File: src/rtl/alu_ctrl_pkg.sv
// Shared definitions for the ALU sequencer: FSM state encoding, opcode
// upper-nibble constants, the ALU no-op opcode and status-register bit indices.
package alu_ctrl_pkg;

  typedef enum logic [2:0] {
    ST_IDLE,
    ST_ISSUE_LO,
    ST_WAIT_LO,
    ST_CAP_LO,
    ST_ISSUE_HI,
    ST_WAIT_HI,
    ST_CAP_HI,
    ST_DONE
  } state_e;

  // Operation class lives in the upper nibble of the opcode.
  localparam logic [3:0] OP_AND  = 4'h0;
  localparam logic [3:0] OP_OR   = 4'h1;
  localparam logic [3:0] OP_XOR  = 4'h2;
  localparam logic [3:0] OP_MULT = 4'h3;
  localparam logic [3:0] OP_ADD  = 4'h4;
  localparam logic [3:0] OP_ADDC = 4'h5;
  localparam logic [3:0] OP_SUB  = 4'h6;
  localparam logic [3:0] OP_SUBC = 4'h7;
  localparam logic [3:0] OP_INC  = 4'h8;
  localparam logic [3:0] OP_DEC  = 4'h9;
  localparam logic [3:0] OP_NEG  = 4'hA;

  // Full opcode that makes the ALU hold its result and flags.
  localparam logic [7:0] OP_NOP = 8'hFF;

  // Bit positions inside sreg = {n, z, c}.
  localparam int SREG_N = 2;
  localparam int SREG_Z = 1;
  localparam int SREG_C = 0;

endpackage

File: src/rtl/alu_ctrl_opmap.sv
// Combinational opcode decode for 16-bit chaining: produces the opcode used
// for the high byte and flags whether the op class may be chained at all.
module alu_ctrl_opmap
  import alu_ctrl_pkg::*;
(
  input  logic [7:0] opcode_i,
  output logic [7:0] hi_opcode_o,
  output logic       wide_ok_o
);

  // Arithmetic ops switch to their carry-in form for the upper byte;
  // bitwise and already-carried ops are reused unchanged.
  always_comb begin
    hi_opcode_o = opcode_i;
    wide_ok_o   = 1'b0;
    case (opcode_i[7:4])
      OP_ADD:  hi_opcode_o = {OP_ADDC, opcode_i[3:0]};
      OP_SUB:  hi_opcode_o = {OP_SUBC, opcode_i[3:0]};
      default: hi_opcode_o = opcode_i;
    endcase
    case (opcode_i[7:4])
      OP_AND, OP_OR, OP_XOR, OP_ADD, OP_ADDC, OP_SUB, OP_SUBC: wide_ok_o = 1'b1;
      default: wide_ok_o = 1'b0;
    endcase
  end

endmodule

File: src/rtl/alu_ctrl.sv
// Sequencer that issues one request to an external pipelined ALU, waits out
// its latency, captures result and flags, and emits a one-cycle writeback.
// Define ALU_CTRL_WIDE_EN to enable 16-bit chained (two-pass) operations;
// without it every request executes as a single 8-bit pass.
module alu_ctrl
  import alu_ctrl_pkg::*;
#(
  parameter int ALU_LAT = 2,
  parameter int REG_AW  = 5
) (
  input  logic              clk,
  input  logic              rst,
  input  logic              req_valid,
  output logic              req_ready,
  input  logic [7:0]        req_opcode,
  input  logic [7:0]        req_a,
  input  logic [7:0]        req_b,
  input  logic [7:0]        req_a_hi,
  input  logic [7:0]        req_b_hi,
  input  logic              req_wide,
  input  logic [REG_AW-1:0] req_rd,
  output logic [7:0]        alu_opcode,
  output logic [7:0]        alu_rd,
  output logic [7:0]        alu_rr,
  output logic              alu_ci,
  input  logic [15:0]       alu_data,
  input  logic              alu_co,
  input  logic              alu_zo,
  input  logic              alu_no,
  output logic              wb_valid,
  output logic [REG_AW-1:0] wb_addr,
  output logic [15:0]       wb_data,
  output logic [2:0]        sreg
);

  // WAIT spans ALU_LAT-1 cycles; with a single-cycle ALU it is skipped.
  localparam int              CNT_W     = (ALU_LAT > 2) ? $clog2(ALU_LAT - 1) : 1;
  localparam logic [CNT_W-1:0] CNT_INIT = CNT_W'((ALU_LAT >= 2) ? (ALU_LAT - 2) : 0);
  localparam bit              SKIP_WAIT = (ALU_LAT < 2);

  state_e              state_q;
  logic [CNT_W-1:0]    cnt_q;
  logic                mult_q;
  logic [REG_AW-1:0]   rd_q;
  logic [7:0]          alu_opcode_q;
  logic [7:0]          alu_rd_q;
  logic [7:0]          alu_rr_q;
  logic                alu_ci_q;
  logic                wb_valid_q;
  logic [REG_AW-1:0]   wb_addr_q;
  logic [15:0]         wb_data_q;
  logic [2:0]          sreg_q;
  logic                accept;

`ifdef ALU_CTRL_WIDE_EN
  logic [7:0] hi_op_d;
  logic       wide_ok;
  logic       wide_q;
  logic [7:0] hi_op_q;
  logic [7:0] a_hi_q;
  logic [7:0] b_hi_q;
  logic [7:0] lo_q;
  logic       lo_z_q;

  alu_ctrl_opmap u_opmap (
    .opcode_i    (req_opcode),
    .hi_opcode_o (hi_op_d),
    .wide_ok_o   (wide_ok)
  );
`else
  logic unused_wide_inputs;
  assign unused_wide_inputs = ^{req_wide, req_a_hi, req_b_hi};
`endif

  assign req_ready  = (state_q == ST_IDLE) || (state_q == ST_DONE);
  assign accept     = req_valid && req_ready;
  assign alu_opcode = alu_opcode_q;
  assign alu_rd     = alu_rd_q;
  assign alu_rr     = alu_rr_q;
  assign alu_ci     = alu_ci_q;
  assign wb_valid   = wb_valid_q;
  assign wb_addr    = wb_addr_q;
  assign wb_data    = wb_data_q;
  assign sreg       = sreg_q;

  // Sequencer FSM with registered ALU drive, writeback and status outputs.
  // ALU inputs default to NOP every cycle and are only overridden on the
  // edge that enters an ISSUE state, so they are live for exactly that state.
  always_ff @(posedge clk) begin
    if (rst) begin
      state_q      <= ST_IDLE;
      cnt_q        <= '0;
      mult_q       <= 1'b0;
      rd_q         <= '0;
      alu_opcode_q <= OP_NOP;
      alu_rd_q     <= 8'h00;
      alu_rr_q     <= 8'h00;
      alu_ci_q     <= 1'b0;
      wb_valid_q   <= 1'b0;
      wb_addr_q    <= '0;
      wb_data_q    <= 16'h0000;
      sreg_q       <= 3'b000;
`ifdef ALU_CTRL_WIDE_EN
      wide_q       <= 1'b0;
      hi_op_q      <= 8'h00;
      a_hi_q       <= 8'h00;
      b_hi_q       <= 8'h00;
      lo_q         <= 8'h00;
      lo_z_q       <= 1'b0;
`endif
    end else begin
      alu_opcode_q <= OP_NOP;
      alu_rd_q     <= 8'h00;
      alu_rr_q     <= 8'h00;
      alu_ci_q     <= 1'b0;
      wb_valid_q   <= 1'b0;

      case (state_q)
        ST_IDLE, ST_DONE: begin
          if (accept) begin
            mult_q       <= (req_opcode[7:4] == OP_MULT);
            rd_q         <= req_rd;
`ifdef ALU_CTRL_WIDE_EN
            wide_q       <= req_wide && wide_ok;
            hi_op_q      <= hi_op_d;
            a_hi_q       <= req_a_hi;
            b_hi_q       <= req_b_hi;
`endif
            // Low pass chains from the current carry flag.
            alu_opcode_q <= req_opcode;
            alu_rd_q     <= req_a;
            alu_rr_q     <= req_b;
            alu_ci_q     <= sreg_q[SREG_C];
            state_q      <= ST_ISSUE_LO;
          end else begin
            state_q      <= ST_IDLE;
          end
        end

        ST_ISSUE_LO: begin
          cnt_q   <= CNT_INIT;
          state_q <= SKIP_WAIT ? ST_CAP_LO : ST_WAIT_LO;
        end

        ST_WAIT_LO: begin
          if (cnt_q == '0) state_q <= ST_CAP_LO;
          else             cnt_q   <= cnt_q - 1'b1;
        end

        ST_CAP_LO: begin
`ifdef ALU_CTRL_WIDE_EN
          if (wide_q) begin
            // Keep the low byte and its zero flag; its carry feeds the high pass.
            lo_q         <= alu_data[7:0];
            lo_z_q       <= alu_zo;
            alu_opcode_q <= hi_op_q;
            alu_rd_q     <= a_hi_q;
            alu_rr_q     <= b_hi_q;
            alu_ci_q     <= alu_co;
            state_q      <= ST_ISSUE_HI;
          end else
`endif
          begin
            wb_valid_q <= 1'b1;
            wb_addr_q  <= rd_q;
            wb_data_q  <= mult_q ? alu_data : {8'h00, alu_data[7:0]};
            sreg_q     <= {alu_no, alu_zo, alu_co};
            state_q    <= ST_DONE;
          end
        end

`ifdef ALU_CTRL_WIDE_EN
        ST_ISSUE_HI: begin
          cnt_q   <= CNT_INIT;
          state_q <= SKIP_WAIT ? ST_CAP_HI : ST_WAIT_HI;
        end

        ST_WAIT_HI: begin
          if (cnt_q == '0) state_q <= ST_CAP_HI;
          else             cnt_q   <= cnt_q - 1'b1;
        end

        ST_CAP_HI: begin
          wb_valid_q <= 1'b1;
          wb_addr_q  <= rd_q;
          wb_data_q  <= {alu_data[7:0], lo_q};
          sreg_q     <= {alu_no, lo_z_q & alu_zo, alu_co};
          state_q    <= ST_DONE;
        end
`endif

        default: state_q <= ST_IDLE;
      endcase
    end
  end

endmodule

File: config.mk
export PLATFORM = asap7
export DESIGN_NAME = alu_ctrl
export DESIGN_NICKNAME = d
export VERILOG_FILES = /design/src/rtl/alu_ctrl_pkg.sv /design/src/rtl/alu_ctrl_opmap.sv /design/src/rtl/alu_ctrl.sv
export SDC_FILE = /design/constraint.sdc
export NUM_CORES = 1
export LEC_CHECK = 0
export ABC_AREA = 1
export BUFFER_PORTS_ARGS = -buffer_cell BUFx2_ASAP7_75t_R
export CAP_MARGIN = 20
export CELL_PAD_IN_SITES_DETAIL_PLACEMENT = 2
export CELL_PAD_IN_SITES_GLOBAL_PLACEMENT = 2
export CORE_ASPECT_RATIO = 1.5
export CORE_MARGIN = 0.5
export CORE_UTILIZATION = 29
export CORNER = TC
export DETAILED_ROUTE_END_ITERATION = 6
export PLACE_DENSITY_LB_ADDON = 0.15
export SLEW_MARGIN = 10
export SYNTH_ARGS = -nofsm -noshare
export SYNTH_HDL_FRONTEND = slang
export SYNTH_SLANG_ARGS = --single-unit
File: constraint.sdc
# times in ps, capacitances in fF
create_clock -name clk -period 300 [get_ports clk]
set_clock_uncertainty 10 [all_clocks]
set_input_delay 15 -clock clk [delete_from_list [all_inputs] [get_ports clk]]
set_output_delay 15 -clock clk [all_outputs]
set_load 2 [all_outputs]
Word level (Yosys, flattened, before mapping)
Cells that the tools add are included. W data, S select, Z words.

Bitwise gates (word level): 2. Muxes and demuxes: 7. Equality and inequality tests: 6. Reductions and logical operators: 7. Add/sub/neg operators: 1.

Operators by type and width (count): $mux W16 (1); $pmux W3 S4 (1); $eq A3 B2 Y1 const B (2); $eq A4 B2 Y1 const B (1); $eq A3 B1 Y1 const B (1); $eq A3 B3 Y1 const B (1); $logic_not A3 Y1 (1); $mux W1 (3); $mux W3 (1); $reduce_or A3 Y1 (1); $ne A2 B2 Y1 const B (1); $not A1 Y1 (2); $pmux W1 S2 (1); $reduce_and A2 Y1 (1); $reduce_bool A2 Y1 (1); $reduce_or A2 Y1 (1); $logic_and A1 B1 Y1 (1); $logic_or A1 B1 Y1 (1); $sub A1 B1 Y1 const B (1).

Bits in registers: 60. Input bits: 68.

Depth between registers and ports, before layout
Gate-level depths: netlist (run 1).

Depth after elaboration: 5. Mapped depth: 6. Depth with buffers taken out: 6.

Worst setup path after synthesis (run 1)
OpenSTA, ideal clock, no wires.

Path kind: reg2reg. Start: register state_q[1]. End: register alu_opcode_q[6] (netlist: alu_opcode[6]). Clock period less this slack: 227.8 ps. Setup slack: 72.2 ps. Cell stages (with the launch flop): 7. Arrival: 197.4 ps. Library setup time: 20.4 ps. Cell sequence: DFFHQNx1 > NOR2x2 > NAND2x1 > AOI21x1 > NAND2x2 > INVx4 > NAND2x1.

Longest elaborated chain between the ends: 5. Elaborated cells between the ends (all ways): 8. Those cells by class: 1 x eq/ne; 2 x bitwise; 5 x reduce/logical.

Ends and longest elaborated chain: start, declared (RTL line alu_ctrl.sv:41) `state_e state_q;`; start signal, assigned (RTL line alu_ctrl.sv:142) `state_q <= SKIP_WAIT ? ST_CAP_LO : ST_WAIT_LO;`; $eq A3 B3 Y1 or $logic_not A3 Y1 (tied branches) (RTL line alu_ctrl.sv:75, alu_ctrl.sv:118); $logic_or A1 B1 Y1 (RTL line alu_ctrl.sv:75) `assign req_ready = (state_q == ST_IDLE) || (state_q == ST_DONE);`; $logic_and A1 B1 Y1 (RTL line alu_ctrl.sv:76) `assign accept = req_valid && req_ready;`; $not A1 Y1 (no line); $reduce_or A3 Y1 (no line) *; end signal, assigned (RTL line alu_ctrl.sv:130) `alu_opcode_q <= req_opcode;`; end, declared (RTL line alu_ctrl.sv:45) `logic [7:0] alu_opcode_q;`.

Mark *: on every way between the ends. The rest lies on a longest branch, timed or not. A chain may end at the register's enable or synchronous reset.

Worst setup path after layout (run 1)
Start: register state_q[1]. End: output req_ready.

Longest elaborated chain between the ends: 2. Elaborated cells between the ends (all ways): 3. Those cells by class: 1 x eq/ne; 2 x reduce/logical.

Ends and longest elaborated chain: $eq A3 B3 Y1 or $logic_not A3 Y1 (tied branches) (RTL line alu_ctrl.sv:75); $logic_or A1 B1 Y1 * (RTL line alu_ctrl.sv:75); end, declared (RTL line alu_ctrl.sv:14) `output logic req_ready,`.

Marks and branches as above.

==> results of run 1 <==
==> registers in the layout, indices dropped and copies added, names as in the netlist <==
| register | flops |
|---|---|
| wb_data | 16 |
| alu_opcode | 8 |
| alu_rd | 8 |
| alu_rr | 8 |
| rd_q | 5 |
| wb_addr | 5 |
| sreg | 3 |
| state_q | 3 |
| alu_ci | 1 |
| mult_q | 1 |
| wb_valid | 1 |
==> worst paths after layout <==
check                                   from     endpoint  slack (ps)  cells after the start
worst max-delay path              state_q[1]    req_ready          26                      5
worst min-delay path            alu_data[14]  wb_data[14]           1                      5
worst max register to register    state_q[2]      rd_q[4]          30                      8
worst min register to register       rd_q[3]   wb_addr[3]          41                      1
==> per-stage QoR <==
stage          total power (W)  utilization  hold slack (ps)
2_1_floorplan         0.000320            -             8.24
6_report              0.000558        0.493             1.29
4_1_cts               0.000549        0.465            -35.6
5_1_grt               0.000575        0.493           -0.627
3_5_place_dp          0.000349        0.384             25.8
3_3_place_gp          0.000347        0.384             25.6
==> cells in the mapped netlist <==
master	count	area, um2
INVx1	70	3.06
DFFHQNx1	59	17.2
NAND2x1	33	2.89
AOI21x1	23	2.68
OAI21x1	19	2.22
AND3x1	16	1.40
OAI22x1	8	1.17
AO21x1	5	0.437
BUFx2	5	0.365
BUFx6f	3	0.437
NAND2x2	3	0.437
BUFx3	2	0.175
INVx2	2	0.117
NOR2x1	2	0.175
AND4x1	1	0.102
INVx3	1	0.0729
INVx4	1	0.0875
NAND3x1	1	0.160
NOR2x2	1	0.146
OR3x1	1	0.0875
==> final cells by class <==
cell class / count / area, um2 / area share
multi-input cells: 113 / 12.0 / 0.215
clock buffers: 15 / 1.75 / 0.0315
inverters: 74 / 3.34 / 0.0601
flip-flops and latches: 59 / 17.2 / 0.309
repair buffers: 251 / 18.5 / 0.334
well taps: 96 / 2.80 / 0.0504
==> logic make-up (layout without fill, tap and decap cells) <==
logic type	after synthesis	after routing	share of synthesized area
AOI/OAI and AO/OA	55	55	0.195
DFF	59	59	0.515
and+or+nand+nor	58	58	0.161
buffers and inverters	84	340	0.129
==> timing repair <==
item,CTS,global route
endpoints found under the hold margin,49,15
hold buffers,102,43
endpoints found under the setup margin,0,1
setup buffers,0,0
gates resized for setup,0,1
==> report_power, final <==
group / internal (W) / switching, W
sequential: 0.000251 / 0.00000842
clock: 0.000103 / 0.0000811
combinational: 0.0000573 / 0.0000572
==> critical path: cells and delay by family (launching register included) <==
family	cells	cell delay (ps)
buf+inv	3	58
simple gates	1	33
compound gates	1	19
flops	1	77
==> routing by layer <==
metal,GRT usage,part of all wire,vias up
M2,0.147,0.35,1553
M1,-,-,1273
M3,0.188,0.55,137
M6,0,0,0
M5,0.0346,0.044,0
M4,0.0290,0.057,68
M7,0,0,-
==> impl_metrics.yaml, run 1 <==
placement:
  gp_congestion: 0.508
  pre_cts_slack_ps: 54.2
  placed_cell_area_um2: 43.2
  dp.cells: 448
  hpwl_um: 506
  port_buffers: 101
timing:
  setup_tns_ps: 0
  relSlewSlack: 0.576
  worst_pin_slew_ps: 136
  slew_viol_final: 0
  fmax_ghz: 3.65
  setup_ws_ps: 25.9
  fin_crit_ps: 274
  setup_viol: 0
  rsz0062_at_grt: "false"
  finalCritPeriodShare: 0.914
  hold_violations: 0
layout:
  layout-drive-gt1-share: 0.537
  fillers: 868
  layout_common_cells: "BUFx2, INVx1, DFFHQNx1, NAND2x1, AOI21x1"
  final_common_cell: "BUFx2"
  area_growth_pct: 66.4
  antenna_cells: 0
  fin_nets: 576
  fin_area_um2: 55.6
  finalNonFillerCells: 608
setup_path:
  crit_type: "reg -> out"
  worstPathCellList: "INVx1 > OAI21x1 > NAND2x2 > INVx1 > BUFx2"
  max_stage_delay_ps: 77
  startpoint_type: "register"
  worstPathArrival_ps: 249
  cpMaxStageDelayCell: "DFFHQNx1"
  crit_required_ps: 275
  critPathMaxFanout: 7
  crit_path_end_kind: "output pin"
  path_common_cell: "INVx1"
clocking:
  clock_path_buffers: 2
  cts.sinks: 59
  insertion_delay_ps: 60
  clk_pin_slew_worst_paths_ps: 19
  cts_tree: "done"
  cts-htree-levels: 3
  cts_made_buffers: 9
  root_buffer: "BUFx4"
synthesis:
  syn_area_um2: 33.4
  ys_ff_latch: 59
  syn_inst: 256
  ys_seq_area_frac: 0.515
  synth.distinct_cells: 20
  syn_area_per_cell_um2: 0.131
  syn-num-nets: 324
  yosysWarnings: 1
global_routing:
  grt_overflow: 0
  grt_usage: 0.0825
  grt_pass1_wl_um: 1420
  grt_max_degree: 29
  grt_pass1_vias: 3149
floorplanning:
  die_x_um: 9.76
  dieArea_um2: 138
  design.core.area_um2: 113
  start_util: 0.297
  ioPinCount: 119
  rows: 48
  chipHeight_um: 14.1
power_and_ir_drop:
  ir_drop_v: 0.00285
  leakagePower_nw: 50.3
  power_density_nw_per_um2: 10000
drt:
  wl_m3_um: 519
  drc_errors: 0
  num_vias: 3031
  wl_per_cell_um: 1.56
  via_per_inst: 4.99
  drt-m2-wl_um: 332
  detail-route-antenna-nets: 0
  first_pass_iters: 2
  route.m4.wl_um: 54
  first_iter_violations: 34
  drt-total-wl_um: 948
run_status:
  status: "finished, final reports clean"
worst_hold_path:
  hold_class: "in -> reg"
job:
  maxCapViolCount: 0
Note: power is estimated with default switching activity, not from simulation.
==> run 2, diff against run 1 <==
--- a/config.mk
+++ b/config.mk
@@ -15,8 +15,8 @@
 export CORE_UTILIZATION = 29
 export CORNER = TC
 export DETAILED_ROUTE_END_ITERATION = 6
+export MAX_ROUTING_LAYER = M5
 export PLACE_DENSITY_LB_ADDON = 0.15
-export SLEW_MARGIN = 10
 export SYNTH_ARGS = -nofsm -noshare
 export SYNTH_HDL_FRONTEND = slang
 export SYNTH_SLANG_ARGS = --single-unit
==> impl_metrics.yaml, run 2 (same netlist as run 1, synthesis figures left out) <==
run_status:
  status: "finished, final reports clean"
floorplanning:
  dieArea_um2: 138
  die_x_um: 9.76
  chipHeight_um: 14.1
  design.core.area_um2: 113
  start_util: 0.297
  rows: 48
  ioPinCount: 119
layout:
  final_common_cell: "BUFx2"
  area_growth_pct: 67.1
  post-route-util: 0.495
  fin_nets: 580
  antenna_cells: 0
  layout_common_cells: "BUFx2, INVx1, DFFHQNx1, NAND2x1, AOI21x1"
  largest_reg_flops: 16
  layout-drive-gt1-share: 0.541
timing:
  worst_pin_slew_ps: 105
  fin_crit_ps: 275
  fin_hold_ws_ps: 0.687
  setup_tns_ps: 0
  hold_violations: 0
  relSlewSlack: 0.671
  rsz0062_at_grt: "false"
  fmax_ghz: 3.63
  setup_viol: 0
  slew_viol_final: 0
  finalCritPeriodShare: 0.917
clocking:
  cts.sinks: 59
  cts-htree-levels: 3
  root_buffer: "BUFx4"
  clk_pin_slew_worst_paths_ps: 20
  insertion_delay_ps: 60
  cts_tree: "done"
  cts_setup_buffers: 0
  clock_path_buffers: 2
  cts_made_buffers: 9
job:
  maxCapViolCount: 0
setup_path:
  crit_required_ps: 275
  crit_path_end_kind: "output pin"
  worstPathArrival_ps: 250
  crit_type: "reg -> out"
  critPathMaxFanout: 7
  startpoint_type: "register"
placement:
  hpwl_um: 509
  port_buffers: 101
  gp_congestion: 0.527
drt:
  drt-total-wl_um: 950
  wl_per_cell_um: 1.55
  drc_errors: 0
  num_vias: 3065
  first_iter_violations: 24
  first_pass_iters: 2
  detail-route-antenna-nets: 0
  via_per_inst: 5.01
worst_hold_path:
  hold_class: "in -> reg"
power_and_ir_drop:
  p_clk_frac: 0.330
  seq_power_share: 0.465
  ir_drop_v: 0.00290
  p_int_w: 0.000412
  combPwrFrac: 0.205
  swShare: 0.263
  power_density_nw_per_um2: 10000
  leakagePower_nw: 50.7
  p_sw_w: 0.000147
global_routing:
  grt_max_degree: 30
  grt_usage: 0.107
  grt_pass1_vias: 3073
  grt_pass1_wl_um: 1410
  grt_overflow: 0
run 2: changes by cell type in the layout (fill, tap and decap cells not counted), sizes merged:
cell,previous run,this run
BUF,266,270
run 2: final timing paths:
path | start | depth (start not counted) | endpoint | slack (ps)
max | state_q[1] | 5 | req_ready | 25
min | rst | 3 | mult_q | 0.7
max reg2reg | state_q[2] | 8 | rd_q[3] | 28
min reg2reg | rd_q[0] | 1 | wb_addr[0] | 40
run 2: routing by layer:
layer	track usage	routed length, um
M5	0.0330	47
M3	0.181	516
M7	-	0
M4	0.0331	52
M6	-	0
M2	0.153	332
run 2: per-stage QoR:
stage                     power, W  instances  cell area, um2  worst slack [ps]
after floorplan           0.000320        256            33.4              72.2
after global placement    0.000347        448            43.2              56.1
after detailed placement  0.000348        448            43.2              54.4
after CTS                 0.000548        565            52.3              6.45
after global routing      0.000576        612            55.8              12.5
final                     0.000558        612            55.8              24.8
run 2: timing repair:
item                       CTS  global route
hold endpoints to repair    49            15
setup endpoints to repair    0             1
hold buffers               102            47
resized for setup            0             1
run 2: power groups by stage:
stage,clock [W],combinational (W),sequential (W)
after floorplan,0,0.0000527,0.000268
after global placement,0,0.0000788,0.000268
after detailed placement,0,0.0000796,0.000269
after CTS,0.000187,0.000102,0.000259
after global routing,0.000195,0.000121,0.000260
final,0.000184,0.000114,0.000260
run 2: worst max-delay path, stage by stage (launching register included):
cell      delay (ps)
DFFHQNx1          77
INVx1             22
OAI21x1           19
NAND2x2           32
INVx1             13
BUFx2             23
run 2: cell type report:
cell class,count,area [um2]
clock buffers,15,1.75
fillers,840,56.8
inverters,74,3.34
multi-input cells,113,12.0
flip-flops and latches,59,17.2
well taps,96,2.80
repair buffers,255,18.8
==> run 3, diff against run 2 <==
--- a/config.mk
+++ b/config.mk
@@ -11,7 +11,6 @@
 export CELL_PAD_IN_SITES_DETAIL_PLACEMENT = 2
 export CELL_PAD_IN_SITES_GLOBAL_PLACEMENT = 2
 export CORE_ASPECT_RATIO = 1.5
-export CORE_MARGIN = 0.5
 export CORE_UTILIZATION = 29
 export CORNER = TC
 export DETAILED_ROUTE_END_ITERATION = 6
==> impl_metrics.yaml, run 3 (same netlist as run 1, synthesis figures left out) <==
layout:
  final_common_cell: "BUFx2"
  layout-drive-gt1-share: 0.542
  fin_nets: 580
  layout_common_cells: "BUFx2, INVx1, DFFHQNx1, NAND2x1, AOI21x1"
  largest_reg_flops: 16
  fillers: 835
  multi_input_area_um2: 12.0
  antenna_cells: 0
  seq_area_um2: 17.2
  area_growth_pct: 68.2
global_routing:
  grt_pass1_wl_um: 1460
  grt_overflow: 0
  grt_max_degree: 29
  grt_usage: 0.0937
  grt_pass1_vias: 3075
job:
  maxCapViolCount: 0
floorplanning:
  design.core.area_um2: 113
  ioPinCount: 119
  rows: 48
  chipHeight_um: 15.1
  dieArea_um2: 163
  die_x_um: 10.8
  start_util: 0.297
clocking:
  clock_path_buffers: 2
  cts-htree-levels: 3
  cts_tree: "done"
  insertion_delay_ps: 60
  cts.sinks: 59
  clk_pin_slew_worst_paths_ps: 21
  cts_setup_buffers: 0
  root_buffer: "BUFx4"
  cts_made_buffers: 9
setup_path:
  max_stage_delay_ps: 77
  critPathMaxFanout: 7
  path_common_cell: "INVx1"
  worstPathCellList: "INVx1 > OAI21x1 > NAND2x2 > INVx1 > BUFx2"
  cpMaxStageDelayCell: "DFFHQNx1"
  crit_type: "reg -> out"
  worstPathArrival_ps: 250
  startpoint_type: "register"
  r2r_start: "state_q[1]"
  critPathBufInv: 3
  crit_required_ps: 275
  critPathTopFamily: "flip-flops"
  critical_path.startpoint: "state_q[1]"
  crit_path_end_kind: "output pin"
timing:
  rsz0062_at_grt: "false"
  fin_crit_ps: 275
  relSlewSlack: 0.681
  finalCritPeriodShare: 0.916
  hold_violations: 0
  setup_viol: 0
  slew_viol_final: 0
  fmax_ghz: 3.64
  worst_pin_slew_ps: 102
  fin_hold_ws_ps: 0.869
  setup_tns_ps: 0
drt:
  num_vias: 2982
  first_iter_violations: 40
  wl_per_cell_um: 1.60
  detail-route-antenna-nets: 0
  drc_errors: 0
  via_per_inst: 4.86
  drt-total-wl_um: 979
  first_pass_iters: 3
placement:
  gp_congestion: 0.536
  hpwl_um: 555
  port_buffers: 101
power_and_ir_drop:
  ir_drop_v: 0.00415
  leakagePower_nw: 51.4
  power_density_nw_per_um2: 10600
worst_hold_path:
  hold_class: "in -> reg"
  hold_start: "alu_data[3]"
run_status:
  status: "finished, final reports clean"
[run 3: layout make-up]
cell class | count | area share
clock inverters | 1 | 0.00130
well taps | 96 | 0.0498
multi-input cells | 113 | 0.213
repair buffers | 255 | 0.333
flip-flops and latches | 59 | 0.306
clock buffers | 15 | 0.0376
inverters | 74 | 0.0594
[run 3: power by group]
| group | total (W) | switching, W | internal, W |
|---|---|---|---|
| Clock | 0.000223 | 0.0000893 | 0.000134 |
| Combinational | 0.000113 | 0.0000566 | 0.0000566 |
| Sequential | 0.000259 | 0.00000831 | 0.000251 |
[run 3: through the flow]
stage | instances | setup WS [ps] | power (W) | util | instance area [um2]
final | 613 | 25.1 | 0.000596 | 0.499 | 56.2
after global routing | 613 | 14.5 | 0.000612 | 0.499 | 56.2
after CTS | 566 | 6.79 | 0.000586 | 0.468 | 52.7
after detailed placement | 448 | 52.8 | 0.000348 | 0.383 | 43.1
after global placement | 448 | 55.0 | 0.000347 | 0.383 | 43.1
after floorplan | 256 | 72.2 | 0.000320 | - | 33.4
[run 3: repair_timing]
item,CTS,global route
hold buffers,102,47
setup endpoints to repair,0,1
resized for setup,0,1
endpoints found under the hold margin,51,18
[run 3: worst reg2reg max path, stage delays in order (launching register included)]
cell and delay [ps]:
DFFHQNx1 77, NOR2x2 24, NAND2x1 14, AOI21x1 25
BUFx3 39, NAND2x1 18, BUFx2 22, AOI21x1 12
BUFx2 22
[run 3: per-layer routing]
metal  wire length (um)  track usage  up-vias
M1                    -            -     1282
M2                  327        0.134     1488
M3                  518        0.150      141
M4                   74       0.0318       71
M5                   59       0.0355        0
M6                    0            -        0
M7                    0            -        -
[run 3: worst paths after layout]
check	end	slack, ps	depth (start not counted)
min	wb_data[3]	0.9	5
min reg2reg	wb_addr[3]	40	1
max	req_ready	25	5
max reg2reg	rd_q[2]	28	8
